==> config.mk <==
export PLATFORM = ihp-sg13g2
export DESIGN_NAME = vga_timing_gen
export DESIGN_NICKNAME = d
export VERILOG_FILES = /design/src/rtl/vga_timing_gen.sv
export SDC_FILE = /design/constraint.sdc
export NUM_CORES = 1
export LEC_CHECK = 0
export BUFFER_PORTS_ARGS = -buffer_cell sg13g2_buf_4
export CAP_MARGIN = 0
export CORE_MARGIN = 30
export CORE_UTILIZATION = 35
export DETAILED_ROUTE_END_ITERATION = 8
export PLACE_DENSITY = 0.67
export SYNTH_ARGS = -nofsm -noshare
export SYNTH_HDL_FRONTEND = slang
export SYNTH_SLANG_ARGS = --single-unit
==> constraint.sdc <==
create_clock -name clk -period 2.6 [get_ports clk]
set_input_delay 0.52 -clock clk [delete_from_list [all_inputs] [get_ports clk]]
set_output_delay 0.52 -clock clk [all_outputs]
set_load 0.02 [all_outputs]
==> src/rtl/vga_timing_gen.sv <==
// vga_timing_gen: parametrised raster timing generator with run-enable,
// registered sync/de/coordinate outputs and line/frame/vblank strobes.
// Optional frame counter built only when VGA_FRAME_CNT_EN is defined;
// otherwise frame_cnt is tied to zero.
module vga_timing_gen #(
    parameter int unsigned H_VISIBLE   = 640,
    parameter int unsigned H_FRONT     = 16,
    parameter int unsigned H_SYNC      = 96,
    parameter int unsigned H_BACK      = 48,
    parameter int unsigned V_VISIBLE   = 480,
    parameter int unsigned V_FRONT     = 10,
    parameter int unsigned V_SYNC      = 2,
    parameter int unsigned V_BACK      = 33,
    parameter bit          HSYNC_POL   = 1'b0,
    parameter bit          VSYNC_POL   = 1'b0,
    parameter int unsigned SCALE_SHIFT = 1,
    parameter int unsigned CNT_W       = 11
) (
    input  logic             clk,
    input  logic             rst,
    input  logic             en,
    output logic             hsync,
    output logic             vsync,
    output logic             de,
    output logic [CNT_W-1:0] px_x,
    output logic [CNT_W-1:0] px_y,
    output logic             line_start,
    output logic             frame_start,
    output logic             vblank_start,
    output logic [15:0]      frame_cnt
);

    localparam int unsigned H_TOTAL = H_VISIBLE + H_FRONT + H_SYNC + H_BACK;
    localparam int unsigned V_TOTAL = V_VISIBLE + V_FRONT + V_SYNC + V_BACK;

    localparam logic [CNT_W-1:0] H_LAST   = CNT_W'(H_TOTAL - 1);
    localparam logic [CNT_W-1:0] V_LAST   = CNT_W'(V_TOTAL - 1);
    localparam logic [CNT_W-1:0] H_VIS    = CNT_W'(H_VISIBLE);
    localparam logic [CNT_W-1:0] V_VIS    = CNT_W'(V_VISIBLE);
    localparam logic [CNT_W-1:0] H_SYNC_S = CNT_W'(H_VISIBLE + H_FRONT);
    localparam logic [CNT_W-1:0] H_SYNC_E = CNT_W'(H_VISIBLE + H_FRONT + H_SYNC);
    localparam logic [CNT_W-1:0] V_SYNC_S = CNT_W'(V_VISIBLE + V_FRONT);
    localparam logic [CNT_W-1:0] V_SYNC_E = CNT_W'(V_VISIBLE + V_FRONT + V_SYNC);

    typedef enum logic {
        IDLE,
        RUN
    } state_t;

    state_t           state_q;
    logic [CNT_W-1:0] h_cnt_q, v_cnt_q;
    logic [CNT_W-1:0] h_cnt_d, v_cnt_d;

    logic             hsync_q, vsync_q, de_q;
    logic [CNT_W-1:0] px_x_q, px_y_q;
    logic             line_start_q, frame_start_q, vblank_start_q;

    logic             hsync_d, vsync_d, de_d;
    logic [CNT_W-1:0] px_x_d, px_y_d;
    logic             line_start_d, frame_start_d, vblank_start_d;
    logic             run;

    // Next counter position and output decode of the current position
    always_comb begin
        run     = (state_q == RUN);
        h_cnt_d = (h_cnt_q == H_LAST) ? '0 : h_cnt_q + CNT_W'(1);
        v_cnt_d = v_cnt_q;
        if (h_cnt_q == H_LAST) begin
            v_cnt_d = (v_cnt_q == V_LAST) ? '0 : v_cnt_q + CNT_W'(1);
        end

        hsync_d = (run && h_cnt_q >= H_SYNC_S && h_cnt_q < H_SYNC_E) ? HSYNC_POL : ~HSYNC_POL;
        vsync_d = (run && v_cnt_q >= V_SYNC_S && v_cnt_q < V_SYNC_E) ? VSYNC_POL : ~VSYNC_POL;
        de_d    = run && (h_cnt_q < H_VIS) && (v_cnt_q < V_VIS);
        px_x_d  = run ? (h_cnt_q >> SCALE_SHIFT) : '0;
        px_y_d  = run ? (v_cnt_q >> SCALE_SHIFT) : '0;

        line_start_d   = run && (h_cnt_q == '0);
        frame_start_d  = line_start_d && (v_cnt_q == '0);
        vblank_start_d = line_start_d && (v_cnt_q == V_VIS);
    end

    // Run/idle FSM, raster counters and registered outputs
    always_ff @(posedge clk) begin
        if (!rst) begin
            state_q        <= IDLE;
            h_cnt_q        <= '0;
            v_cnt_q        <= '0;
            hsync_q        <= ~HSYNC_POL;
            vsync_q        <= ~VSYNC_POL;
            de_q           <= 1'b0;
            px_x_q         <= '0;
            px_y_q         <= '0;
            line_start_q   <= 1'b0;
            frame_start_q  <= 1'b0;
            vblank_start_q <= 1'b0;
        end else begin
            hsync_q        <= hsync_d;
            vsync_q        <= vsync_d;
            de_q           <= de_d;
            px_x_q         <= px_x_d;
            px_y_q         <= px_y_d;
            line_start_q   <= line_start_d;
            frame_start_q  <= frame_start_d;
            vblank_start_q <= vblank_start_d;
            case (state_q)
                IDLE: begin
                    if (en) begin
                        state_q <= RUN;
                    end
                end
                RUN: begin
                    if (!en) begin
                        // Dropping en is a stop, not a pause: next run starts at frame top
                        state_q <= IDLE;
                        h_cnt_q <= '0;
                        v_cnt_q <= '0;
                    end else begin
                        h_cnt_q <= h_cnt_d;
                        v_cnt_q <= v_cnt_d;
                    end
                end
                default: state_q <= IDLE;
            endcase
        end
    end

    assign hsync        = hsync_q;
    assign vsync        = vsync_q;
    assign de           = de_q;
    assign px_x         = px_x_q;
    assign px_y         = px_y_q;
    assign line_start   = line_start_q;
    assign frame_start  = frame_start_q;
    assign vblank_start = vblank_start_q;

`ifdef VGA_FRAME_CNT_EN
    logic [15:0] frame_cnt_q;
    logic        first_q;

    // Frame counter: skips the frame_start that opens each run
    always_ff @(posedge clk) begin
        if (!rst) begin
            frame_cnt_q <= '0;
            first_q     <= 1'b0;
        end else if (state_q == IDLE && en) begin
            first_q <= 1'b1;
        end else if (frame_start_d) begin
            if (first_q) begin
                first_q <= 1'b0;
            end else begin
                frame_cnt_q <= frame_cnt_q + 16'd1;
            end
        end
    end

    assign frame_cnt = frame_cnt_q;
`else
    assign frame_cnt = '0;
`endif

endmodule

* After elaboration in Yosys (flattened, before gate mapping)
Cells that the tools add are included.
W data, S select, Z words.
** Operators by class
- $add $sub $neg :: 2
- Order comparisons :: 6
- Equal/unequal tests :: 4
- Mux-type cells :: 8
- Reductions and logical operators :: 13
** Operator list (count)
- $mux W11 :: 5
- $add A11 B1 Y11 const B :: 2
- $eq A11 B10 Y1 const B :: 2
- $logic_not A11 Y1 :: 2
- $lt A11 B10 Y1 const B :: 2
- $lt A11 B9 Y1 const B :: 2
- $eq A11 B9 Y1 const B :: 1
- $ge A11 B10 Y1 const B :: 1
- $ge A11 B9 Y1 const B :: 1
- $logic_and A1 B1 Y1 :: 9
- $reduce_and A2 Y1 :: 2
- $mux W1 :: 3
- $ne A2 B1 Y1 const B :: 1
** Word-level totals
- Flip-flop bits (word level) :: 51
- Input port bits :: 3
- Output and inout bits :: 44
- Logic and storage cells :: 46

* Longest topological paths before layout
Gate-level depths: netlist of the first run.
- Word-level depth :: 4
- Depth in mapped cells :: 7
- Mapped depth without buffers :: 5

* Worst setup path after synthesis of the first run
No wires, ideal clock.
- Path kind :: input-to-reg
- From :: input port rst
- To :: register frame_start_q (netlist: frame_start)
- Setup time :: 0.120 ns
- Arrival time :: 1.142 ns
- Required time :: 2.480 ns
- Slack :: 1.338 ns
- Stages :: 6
- Buffers on the path :: 1
- Path through :: and2_1 buf_1 and2_1 nand2b_1 nor4_1 and4_1
** RTL lines
- from (decl) :: line 20 : input logic rst,
- to (signal assigned) :: line 104 : frame_start_q <= frame_start_d;
- to (decl) :: line 56 : logic line_start_q, frame_start_q, vblank_start_q;

* Final worst setup path of the first run
- From :: register state_q (netlist: run)
- To :: register v_cnt_q[7]
** On the way
- Word-level cells in the longest chain between the ends :: 1
** RTL lines
- from (decl) :: line 50 : state_t state_q;
- from (signal assigned) :: line 86 : state_q <= IDLE;
- from (signal assigned) :: line 109 : state_q <= RUN;
- from (signal assigned) :: line 115 : state_q <= IDLE;
- $reduce_and A2 Y1 (no line)
- to (signal assigned) :: line 120 : v_cnt_q <= v_cnt_d;
- to (decl) :: line 51 : logic [CNT_W-1:0] h_cnt_q, v_cnt_q;
No other way between the ends.
A chain may end at the register's enable or synchronous reset.

==> summary.md, run 1 <==
| Metric | Value |
|---|---|
| Routed vias | 1,549 |
| Port buffer count | 28 |
| Syn Area/Cell | 18.1 um2 |
| Post-route insts no fill | about 310 |
| Reg2Reg Depth | 6 |
| Relative slew slack | approximately 85% |
| Synthesis-to-finish area growth | 22.4% |
| Tap Count | 0 |
| First-pass GRT wire length | 10,100 um |
| Count of different cell masters after synthesis | 29 |
| Crit. Startpoint | run$_SDFF_PN0_ |
| Leakage | 415 nW |
| Routability cong. | 0.515 |
| DRT Wirelength | around 6500 um |
| Pwr dens | 278 nW/um2 |
| Fmax | 617 MHz |
| Xor and xnor fraction of the mapped netlist area | 3.63% |
| Post-cts resize count | 0 |
| Crit Reg-Reg Startpoint | run$_SDFF_PN0_ |
| Compound-Gate Fraction of Synth Area | 6.50% |
| Simple-gate share of the synthesized area | around a quarter |
| DIE AREA | between 20,000 and 30,000 um2 |
| DP HPWL | 5190 um |
| N_diodes | 0 |
| Max-fanout violation count | 0 |
| Antenna viol nets, final | 0 |
| Postcts setup bufs | 0 |
| Most frequent cells in the layout | dfrbpq_1, tiehi, buf_4 |
| Initial DRC count | 72 |
| Critical Path Fanout Max | 8 |
| Max-Cap Viols | 0 |
| Post-route DRC | 0 |
| Insertion delay to the later sink of the worst-skew pair | 0.23 ns |
| Status | completed |
| Drt pass-1 iters | 4 |
| Worst slack, placed | 0.970 ns |
| Routed len/inst | 21.0 um |
| Std-Cell Rows | 28 |
| # setup viols final | 0 |
| Sequential element share of the synthesized area | 60.1% |
| H-tree levels | 3 |
| Critical Path Sink | v_cnt_q[7]$_SDFFE_PN0P_ |
| Worst Max-Slew Pin Slew | 0.380 ns |
| Hold buffer count at CTS | 0 |
| Clk root buf | buf_4 |
| Worst endpoint required time | 2.71 ns |
| Clk_skew | 0.00325 ns |
| Cts bufs inserted | 9 |
| Share of cells above drive strength 1 | 13.2% |
| Mux cell area share after synthesis | 0% |
| CP arrival | approximately 1.7 ns |
| Fillers | 707 |
| Routed vias/inst | 4.98 |
| Die Wd | 167 um |
| Combinational family with the most area after synthesis | simple AND/OR/NAND/NOR gates |
| TritonCTS clock tree | built |
| #FFs+latches synth | 49 |
| Period Utilization, post-route | 62.3% |
| Core outline area | 11,300 um2 |
| Final Core Density | 43.3% |
| Antenna violations before repair | 0 |
| RSZ-0062 raised after global routing | no |
| Worst vdd ir | 2.27 mV |
| Critical-path cell with the highest stage delay | nand4_1 |
| Grt total ovfl | 0 |
| Final Hold Viols | 0 |
| Clk slew on worst S/H paths | 0.05 ns |
| CP endpoint kind | register |
| WS Path Type | register to register |
| Cell count after synthesis | 221 |
| Max Slew Vio Count | 0 |
| DP Cell Count | 295 |
| Vias in the first global route | 1,542 |
| Starting density of the core | 35.4% |
| Setup TNS | 0 ns |
| Clock sink count | 49 |
| Clock Tree Buf Depth | 2 |
| Tmin final | 1.62 ns |
| Final hold slack | 0.309 ns |
| Crit-path cells | nand4_1 -> nor4_2 -> o21ai_1 -> buf_1 -> or3_1 -> a21oi_1 |
| Hold Crit Class | register to register |
| Top Ports | 47 |
| All-Layer GR Usage | 3.30% |
| R2r setup slk | 0.98 ns |
| Yosys Warn Count | 1 |
| Die height | 167 um |
| Largest net degree at the start of global routing | 9 |
| Crit Reg-Reg Endpoint | v_cnt_q[7]$_SDFFE_PN0P_ |
| Largest stage delay on the critical path | 0.36 ns |
| Setup WS post-layout | around 1 ns |
| Total Nets Final | 309 |
| Mapped cell area | 3990 um2 |
| Startpoint types | register |
==> registers in the layout, indices dropped and copies added, names as in the netlist, 10 cells and up <==
signal and cells:
px_y 10, v_cnt_q 11, px_x 10, h_cnt_q 11
==> area by class of cell <==
| class | count | area [um2] | share of cell area, % |
|---|---|---|---|
| clock buffers | 9 | 131 | 2.67 |
| multi-input cells | 138 | 1350 | 27.5 |
| flip-flops and latches | 49 | 2400 | 49.1 |
| tie cells | 67 | 486 | 9.95 |
| inverters | 8 | 43.5 | 0.891 |
| repair buffers | 33 | 443 | 9.06 |
| clock inverters | 7 | 38.1 | 0.780 |
==> how the worst min path moves through the flow <==
stage,startpoint,to,slack [ns],depth (start not counted)
6_report,h_cnt_q[3]$_SDFFE_PN0P_,px_x[2]$_SDFF_PN0_,0.31,1
5_1_grt,h_cnt_q[3]$_SDFFE_PN0P_,px_x[2]$_SDFF_PN0_,0.33,1
4_1_cts,h_cnt_q[3]$_SDFFE_PN0P_,px_x[2]$_SDFF_PN0_,0.31,1
3_5_place_dp,h_cnt_q[3]$_SDFFE_PN0P_,px_x[2]$_SDFF_PN0_,0.30,1
3_3_place_gp,h_cnt_q[3]$_SDFFE_PN0P_,px_x[2]$_SDFF_PN0_,0.30,1
2_1_floorplan,h_cnt_q[3]$_SDFFE_PN0P_,px_x[2]$_SDFF_PN0_,0.27,1
==> where the power goes <==
group	switching, mW	total (mW)	internal, mW
sequential	0.00273	1.02	1.02
combinational	0.0339	0.0432	0.00920
clock	0.160	0.296	0.135
==> layer usage <==
metal / vias up / GRT usage [%] / routed length, um
Metal2: 637 / 8.30 / 3410
Metal4: 0 / 0 / 165
Metal3: 34 / 5.23 / 2970
Metal5: - / 0 / 0
Metal1: 878 / - / -
==> per-stage QoR <==
stage / area [um2] / power [mW]
after global placement: 4720 / 1.07
after floorplan: 4470 / 1.07
after global routing: 4890 / 1.41
after CTS: 4890 / 1.37
final: 4890 / 1.36
after detailed placement: 4720 / 1.07
==> Yosys cell counts <==
library cell | number | area share, %
a22oi_1 | 2 | 0.54
nor2b_1 | 1 | 0.23
a221oi_1 | 2 | 0.73
nand2b_1 | 2 | 0.45
buf_1 | 22 | 4.0
or3_1 | 6 | 1.9
xnor2_1 | 4 | 1.5
and3_1 | 2 | 0.64
nand3b_1 | 2 | 0.64
nand3_1 | 7 | 1.6
nand4_1 | 5 | 1.4
xor2_1 | 6 | 2.2
dfrbpq_1 | 49 | 60
o21ai_1 | 12 | 2.7
nand2_1 | 17 | 3.1
or2_1 | 3 | 0.68
inv_1 | 8 | 1.1
tielo | 1 | 0.18
buf_4 | 2 | 0.73
and4_1 | 2 | 0.73
or4_2 | 2 | 0.82
nor2_2 | 1 | 0.27
tiehi | 1 | 0.18
and2_1 | 22 | 5.0
nor4_1 | 3 | 0.82
nor3_1 | 6 | 1.4
nor4_2 | 1 | 0.55
a21oi_1 | 11 | 2.5
nor2_1 | 19 | 3.5
==> cells by family after synthesis <==
group,Yosys count
other,2
flip-flops,49
buffers and inverters,32
AO/OA/AOI/OAI,27
AND/OR/NAND/NOR,101
XOR/XNOR,10
==> worst max-delay path, delay by kind of cell, from the launching register on <==
kind	cells	cell delay (ns)
simple gates	3	0.82
compound gates	2	0.27
flops	1	0.26
buf+inv	1	0.15
(Power assumes the default switching activity.)
==> run 2: changes to the inputs <==
--- a/config.mk
+++ b/config.mk
@@ -10,7 +10,7 @@
 export CORE_MARGIN = 30
 export CORE_UTILIZATION = 35
 export DETAILED_ROUTE_END_ITERATION = 8
-export PLACE_DENSITY = 0.67
+export PLACE_DENSITY = 0.69
 export SYNTH_ARGS = -nofsm -noshare
 export SYNTH_HDL_FRONTEND = slang
 export SYNTH_SLANG_ARGS = --single-unit
==> constraint.sdc (replaced) <==
create_clock -name clk -period 1.35 [get_ports clk]
set_input_delay 0.27 -clock clk [delete_from_list [all_inputs] [get_ports clk]]
set_output_delay 0.27 -clock clk [all_outputs]
set_load 0.02 [all_outputs]
==> run 2 against run 1 <==
- maximum frequency rose by 29%
- cell area grew 2.7%
- register-to-register slack worse by 0.89 ns
- final cell count increased by 5.1%
- count of clock-buffer cells in the layout stayed put
- largest power group unchanged
- global-route usage about the same
- sequential share of layout area is 1.3 points lower
- flip-flop and latch count is the same
- first-iteration DRC count decreased by 2.8%
- critical path depth rose by 1
- clock skew up 0.0042 ns
==> summary.md, run 2 (synthesis results as in run 1) <==
| Metric | Value |
|---|---|
| Max Slew Vio Count | 0 (unchanged) |
| Synthesis-to-finish area growth | 25.8% (was 22.4%) |
| Regs by FF count | h_cnt_q x11, v_cnt_q x11 (unchanged) |
| Antenna violations before repair | 0 (unchanged) |
| Max-fanout violation count | 0 (unchanged) |
| Reg2Reg Depth | 7 (was 6) |
| Initial DRC count | 70 (was 72) |
| Hold path start | rst (was h_cnt_q[3]$_SDFFE_PN0P_) |
| Startpoint types | register (unchanged) |
| Hold Crit Class | input pin to register (was register to register) |
| CP arrival | 1.36 ns (was 1.73 ns) |
| Routed vias/inst | 4.94 (was 4.98) |
| Status | completed (unchanged) |
| H-tree levels | 3 (unchanged) |
| Crit Reg-Reg Startpoint | h_cnt_q[0]$_SDFFE_PN0P_ (was run$_SDFF_PN0_) |
| Hold Path Depth | 3 (was 1) |
| Die height | 167 um (unchanged) |
| DRT Wirelength | 6730 um (was 6550 um) |
| WS Path Type | register to register (unchanged) |
| RSZ-0062 raised after global routing | yes (was no) |
| Sw Share | 14.6% (was 14.5%) |
| Post-route DRC | 0 (unchanged) |
| DP HPWL | 5410 um (was 5190 um) |
| Crit Reg-Reg Endpoint | v_cnt_q[4]$_SDFFE_PN0P_ (was v_cnt_q[7]$_SDFFE_PN0P_) |
| Grt total ovfl | 0 (unchanged) |
| TritonCTS clock tree | built (unchanged) |
| Tap Count | 0 (unchanged) |
| Max-Cap Viols | 0 (unchanged) |
| Flop pwr share | 74.8% (was 75.1%) |
| Fmax | 795 MHz (was 617 MHz) |
| Starting density of the core | 35.4% (unchanged) |
| Period Utilization, post-route | 93.1% (was 62.3%) |
| Clock Tree Buf Depth | 2 (unchanged) |
| Routability cong. | 0.509 (was 0.515) |
| # setup viols final | 0 (unchanged) |
| Total Power | 2.62 mW (was 1.36 mW) |
| R2r setup slk | 0.09 ns (was 0.98 ns) |
| Vias in the first global route | 1,647 (was 1,542) |
| Worst endpoint required time | 1.45 ns (was 2.71 ns) |
| Clock power frac | 21.9% (was 21.8%) |
| Logic pwr share | 3.3% (was 3.2%) |
| Cts bufs inserted | 9 (unchanged) |
| Insertion delay to the later sink of the worst-skew pair | 0.23 ns (about the same) |
| Tmin final | 1.26 ns (was 1.62 ns) |
| Clock sink count | 49 (unchanged) |
| CP endpoint kind | register (unchanged) |
| Die Wd | 167 um (unchanged) |
| Pint | 2.24 mW (was 1.16 mW) |
| Post-route insts no fill | 327 (was 311) |
| Leakage | 406 nW (was 415 nW) |
| Clk root buf | buf_4 (unchanged) |
| Switching Power | 0.384 mW (was 0.196 mW) |
| Critical Path Fanout Max | 7 (was 8) |
| Routed len/inst | 20.6 um (was 21.0 um) |
| Routed vias | 1,617 (was 1,549) |
| Hold path endpoint | v_cnt_q[3]$_SDFFE_PN0P_ (was px_x[2]$_SDFF_PN0_) |
| Total Nets Final | 325 (was 309) |
| Top Ports | 47 (unchanged) |
| Pwr dens | 522 nW/um2 (was 278 nW/um2) |
| Antenna viol nets, final | 0 (unchanged) |
| DIE AREA | 27,800 um2 (unchanged) |
| Clk slew on worst S/H paths | 0.05 ns (about the same) |
| DP Cell Count | 310 (was 295) |
| Relative slew slack | 89.9% (was 84.9%) |
| First-pass GRT wire length | 10,300 um (was 10,100 um) |
| Port buffer count | 28 (unchanged) |
| Drt pass-1 iters | 4 (unchanged) |
| Most frequent cells in the layout | dfrbpq_1, tiehi, buf_4 (unchanged) |
| Share of cells above drive strength 1 | 13.1% (was 13.2%) |
| Std-Cell Rows | 28 (unchanged) |
| Largest net degree at the start of global routing | 9 (unchanged) |
| Final Hold Viols | 0 (unchanged) |
| Worst vdd ir | 3.87 mV (was 2.27 mV) |
| Worst Max-Slew Pin Slew | 0.252 ns (was 0.380 ns) |
| Hold buffer count at CTS | 0 (unchanged) |
| N_diodes | 0 (unchanged) |
| Clk_skew | 0.00743 ns (was 0.00325 ns) |
| Core outline area | 11,300 um2 (unchanged) |
| All-Layer GR Usage | 3.27% (was 3.30%) |
==> run 2: cell count changes in the layout (fill, tap and decap cells not counted) <==
cell,previous run,this run
buf_1,5,20
buf_4,37,38
nor4_1,3,2
nor4_2,1,2
==> run 2: worst max path at each step <==
stage                              end               startpoint
5_1_grt        v_cnt_q[4]$_SDFFE_PN0P_  h_cnt_q[0]$_SDFFE_PN0P_
4_1_cts         frame_start$_SDFF_PN0_           run$_SDFF_PN0_
3_3_place_gp    frame_start$_SDFF_PN0_           run$_SDFF_PN0_
3_5_place_dp    frame_start$_SDFF_PN0_           run$_SDFF_PN0_
2_1_floorplan  v_cnt_q[8]$_SDFFE_PN0P_           run$_SDFF_PN0_
6_report       v_cnt_q[4]$_SDFFE_PN0P_  h_cnt_q[0]$_SDFFE_PN0P_
==> run 2: timing repair <==
action                                 in CTS  in global routing
setup endpoints to repair                   0                  2
endpoints found under the hold margin       0                  0
setup buffers                               0                  1
gates resized for setup                     0                  1
==> run 2: layout make-up <==
type | instances | area, um2
Fill cell | 703 | 6260
Clock inverter | 7 | 38.1
Inverter | 8 | 43.5
Timing Repair Buffer | 49 | 566
Sequential cell | 49 | 2400
Clock buffer | 9 | 131
Multi-Input combinational cell | 138 | 1360
Tie cell | 67 | 486
==> run 2: layer usage <==
metal	GRT usage, %	up-vias	wire (um)
Metal5	0	-	0
Metal4	0	0	159
Metal3	5.39	32	3100
Metal2	7.97	676	3460
Metal1	-	909	-
==> run 2: critical path: stages, from the launching register on <==
cell	delay, ns
dfrbpq_1	0.24
nand4_1	0.14
buf_1	0.10
nor4_2	0.19
buf_1	0.15
nor2_2	0.09
or3_1	0.15
a21oi_1	0.07
==> run 2: power by group through the flow <==
stage	clock network [mW]	registers, mW	logic, mW
after CTS	0.601	1.96	0.0821
after floorplan	0	1.99	0.0676
after detailed placement	0	1.99	0.0820
after global placement	0	1.99	0.0811
final	0.573	1.96	0.0875
after global routing	0.644	1.96	0.0994
==> run 2: through the flow <==
step	hold WS, ns	TNS [ns]	worst slack [ns]	util [%]	instance area (um2)
floorplan	0.273	0	0.182	-	4470
global placement	0.302	0	0.117	42.9	4840
detailed placement	0.301	0	0.105	42.9	4840
CTS	0.216	0	0.0808	44.4	5000
global route	0.217	-0.0138	-0.00844	44.5	5020
finish	0.230	0	0.0928	44.5	5020
==> run 3: changes to the inputs <==
--- a/config.mk
+++ b/config.mk
@@ -5,7 +5,7 @@
 export SDC_FILE = /design/constraint.sdc
 export NUM_CORES = 1
 export LEC_CHECK = 0
-export BUFFER_PORTS_ARGS = -buffer_cell sg13g2_buf_4
+export BUFFER_PORTS_ARGS = -buffer_cell sg13g2_buf_2
 export CAP_MARGIN = 0
 export CORE_MARGIN = 30
 export CORE_UTILIZATION = 35
==> run 3 against run 2 <==
- cell area shrank 3.3%
- critical path depth decreased by 1
- combinational power down 4.2%
- flip-flop and latch count unchanged
- non-clock buffer count is 2 lower
- largest power group unchanged
- first-iteration DRC count is 31% higher
- worst setup slack got worse by 0.019 ns
- core utilization shrank 1.4 points
- final cell count down 0.61%
- clock power is 2% lower
==> summary.md, run 3 (synthesis results as in run 1) <==
| Metric | Value |
|---|---|
| Status | completed (unchanged) |
| Fillers | 722 (was 703) |
| Crit-path cells | nand4_1 -> buf_1 -> or4_2 -> nand2_1 -> nand3b_1 -> a21oi_1 (was nand4_1 -> buf_1 -> nor4_2 -> buf_1 -> nor2_2 -> or3_1 -> a21oi_1) |
| Grt Metal4 use | 0% (unchanged) |
| Top Ports | 47 (unchanged) |
| Final Cell Area | 4860 um2 (was 5020 um2) |
| Hold Crit Class | input pin to register (unchanged) |
| N_diodes | 0 (unchanged) |
| DRT Wirelength | 7000 um (was 6730 um) |
| Setup TNS | 0 ns (unchanged) |
| Tmin final | 1.28 ns (was 1.26 ns) |
| Reg2Reg Depth | 6 (was 7) |
| TritonCTS clock tree | built (unchanged) |
| Die height | 167 um (unchanged) |
| Vias in the first global route | 1,666 (was 1,647) |
| Routed vias | 1,628 (was 1,617) |
| Leakage | 412 nW (was 406 nW) |
| Largest net degree at the start of global routing | 9 (unchanged) |
| DIE AREA | 27,800 um2 (unchanged) |
| Most frequent cells in the layout | dfrbpq_1, tiehi, buf_2 (was dfrbpq_1, tiehi, buf_4) |
| CP endpoint kind | register (unchanged) |
| Clk root buf | buf_4 (unchanged) |
| Share of cells above drive strength 1 | 13.5% (was 13.1%) |
| Largest stage delay on the critical path | 0.29 ns (was 0.24 ns) |
| Cts bufs inserted | 9 (unchanged) |
| Synthesis-to-finish area growth | 21.7% (was 25.8%) |
| Metal2 Resource Use GR | 8.40% (was 7.97%) |
| Area after DPL | 4680 um2 (was 4840 um2) |
| CP arrival | 1.37 ns (was 1.36 ns) |
| Routed vias/inst | 5.01 (was 4.94) |
| Total Nets Final | 323 (was 325) |
| First-pass GRT wire length | 10,700 um (was 10,300 um) |
| Std-Cell Rows | 28 (unchanged) |
| DR WL Metal4 | 114 um (was 159 um) |
| Critical Path Stages | 6 (was 7) |
| Max-Cap Viols | 0 (unchanged) |
| Drt pass-1 iters | 4 (unchanged) |
| Worst vdd ir | 7.75 mV (was 3.87 mV) |
| Period Utilization, post-route | 94.5% (was 93.1%) |
| Startpoint types | register (unchanged) |
| DP HPWL | 5550 um (was 5410 um) |
| Routed wl Metal3 | 3190 um (was 3100 um) |
| Final Core Density | 43.1% (was 44.5%) |
| Worst Max-Slew Pin Slew | 0.232 ns (was 0.252 ns) |
| Clock Tree Buf Depth | 2 (unchanged) |
| Antenna violations before repair | 0 (unchanged) |
| Routability cong. | 0.506 (was 0.509) |
| Tap Count | 0 (unchanged) |
| Regs by FF count | h_cnt_q x11, v_cnt_q x11 (unchanged) |
| Routed len/inst | 21.5 um (was 20.6 um) |
| Insertion delay to the later sink of the worst-skew pair | 0.23 ns (about the same) |
| Initial DRC count | 92 (was 70) |
| Critical Path Fanout Max | 6 (was 7) |
| Total Power | 2.61 mW (was 2.62 mW) |
| Most used routing layer | Metal2 (unchanged) |
| Metal3 Usage GRT | 5.75% (was 5.39%) |
| Critical-path cell with the highest stage delay | or4_2 (was dfrbpq_1) |
| Max-fanout violation count | 0 (unchanged) |
| Hold Path Depth | 3 (unchanged) |
| CP Buf/Inv Count | 1 (was 2) |
| RSZ-0062 raised after global routing | no (was yes) |
| WS Path Type | register to register (unchanged) |
| Hold buffer count at CTS | 0 (unchanged) |
| Crit path max-delay family | simple AND/OR/NAND/NOR gates (unchanged) |
| Relative slew slack | 90.8% (was 89.9%) |
| Grt total ovfl | 0 (unchanged) |
| Antenna viol nets, final | 0 (unchanged) |
| Fmax | 784 MHz (was 795 MHz) |
| Clk_skew | 0.00743 ns (about the same) |
| Core outline area | 11,300 um2 (unchanged) |
| Postcts setup bufs | 0 (unchanged) |
| WL Metal2 | 3690 um (was 3460 um) |
| Port buffer count | 28 (unchanged) |
| Post-route DRC | 0 (unchanged) |
| Max Slew Vio Count | 0 (unchanged) |
| H-tree levels | 3 (unchanged) |
| Die Wd | 167 um (unchanged) |
| Worst endpoint required time | 1.45 ns (about the same) |
| Clock sink count | 49 (unchanged) |
| Final Hold Viols | 0 (unchanged) |
| Starting density of the core | 35.4% (unchanged) |
| # setup viols final | 0 (unchanged) |
| Clk slew on worst S/H paths | 0.05 ns (about the same) |
| All-Layer GR Usage | 3.47% (was 3.27%) |
| Pwr dens | 537 nW/um2 (was 522 nW/um2) |
-- run 3: through the flow --
| step | setup WS [ns] | cells | hold WS (ns) |
|---|---|---|---|
| after global placement | 0.150 | 309 | 0.302 |
| after global routing | 0.0000644 | 325 | 0.222 |
| after floorplan | 0.182 | 286 | 0.273 |
| after CTS | 0.0676 | 325 | 0.226 |
| final | 0.0739 | 325 | 0.240 |
| after detailed placement | 0.101 | 309 | 0.309 |
-- run 3: timing repair --
action / CTS / global route
setup endpoints to repair: 0 / 2
endpoints found under the hold margin: 0 / 0
gates resized for setup: 0 / 1
-- run 3: layer usage --
metal	up-vias	part of all wire, %
Metal1	902	-
Metal2	702	53
Metal3	24	46
Metal4	0	1.6
Metal5	-	0
-- run 3: path summary, 6_finish.rpt --
path | start | end | slack, ns
min reg2reg | h_cnt_q[3]$_SDFFE_PN0P_ | px_x[2]$_SDFF_PN0_ | 0.32
max reg2reg | h_cnt_q[0]$_SDFFE_PN0P_ | v_cnt_q[0]$_SDFFE_PN0P_ | 0.07
max | h_cnt_q[0]$_SDFFE_PN0P_ | v_cnt_q[0]$_SDFFE_PN0P_ | 0.07
min | en | run$_SDFF_PN0_ | 0.24
-- run 3: final cells by class --
cell class              count  area (um2)  area share, %
clock inverters             7        38.1          0.784
flip-flops and latches     49        2400           49.4
tie cells                  67         486           10.0
clock buffers               9         131           2.69
repair buffers             47         406           8.36
multi-input cells         138        1350           27.9
inverters                   8        43.5          0.896
-- run 3: where the power goes --
| group | switching (mW) | total, mW | internal [mW] |
|---|---|---|---|
| Clock | 0.301 | 0.563 | 0.261 |
| Sequential | 0.00482 | 1.96 | 1.96 |
| Combinational | 0.0667 | 0.0838 | 0.0171 |
| Total | 0.373 | 2.61 | 2.24 |
-- run 3: tightest hold or removal path, delay by kind of cell --
kind	cells	cell delay, ns
buf+inv	2	0.12
simple gates	1	0.05
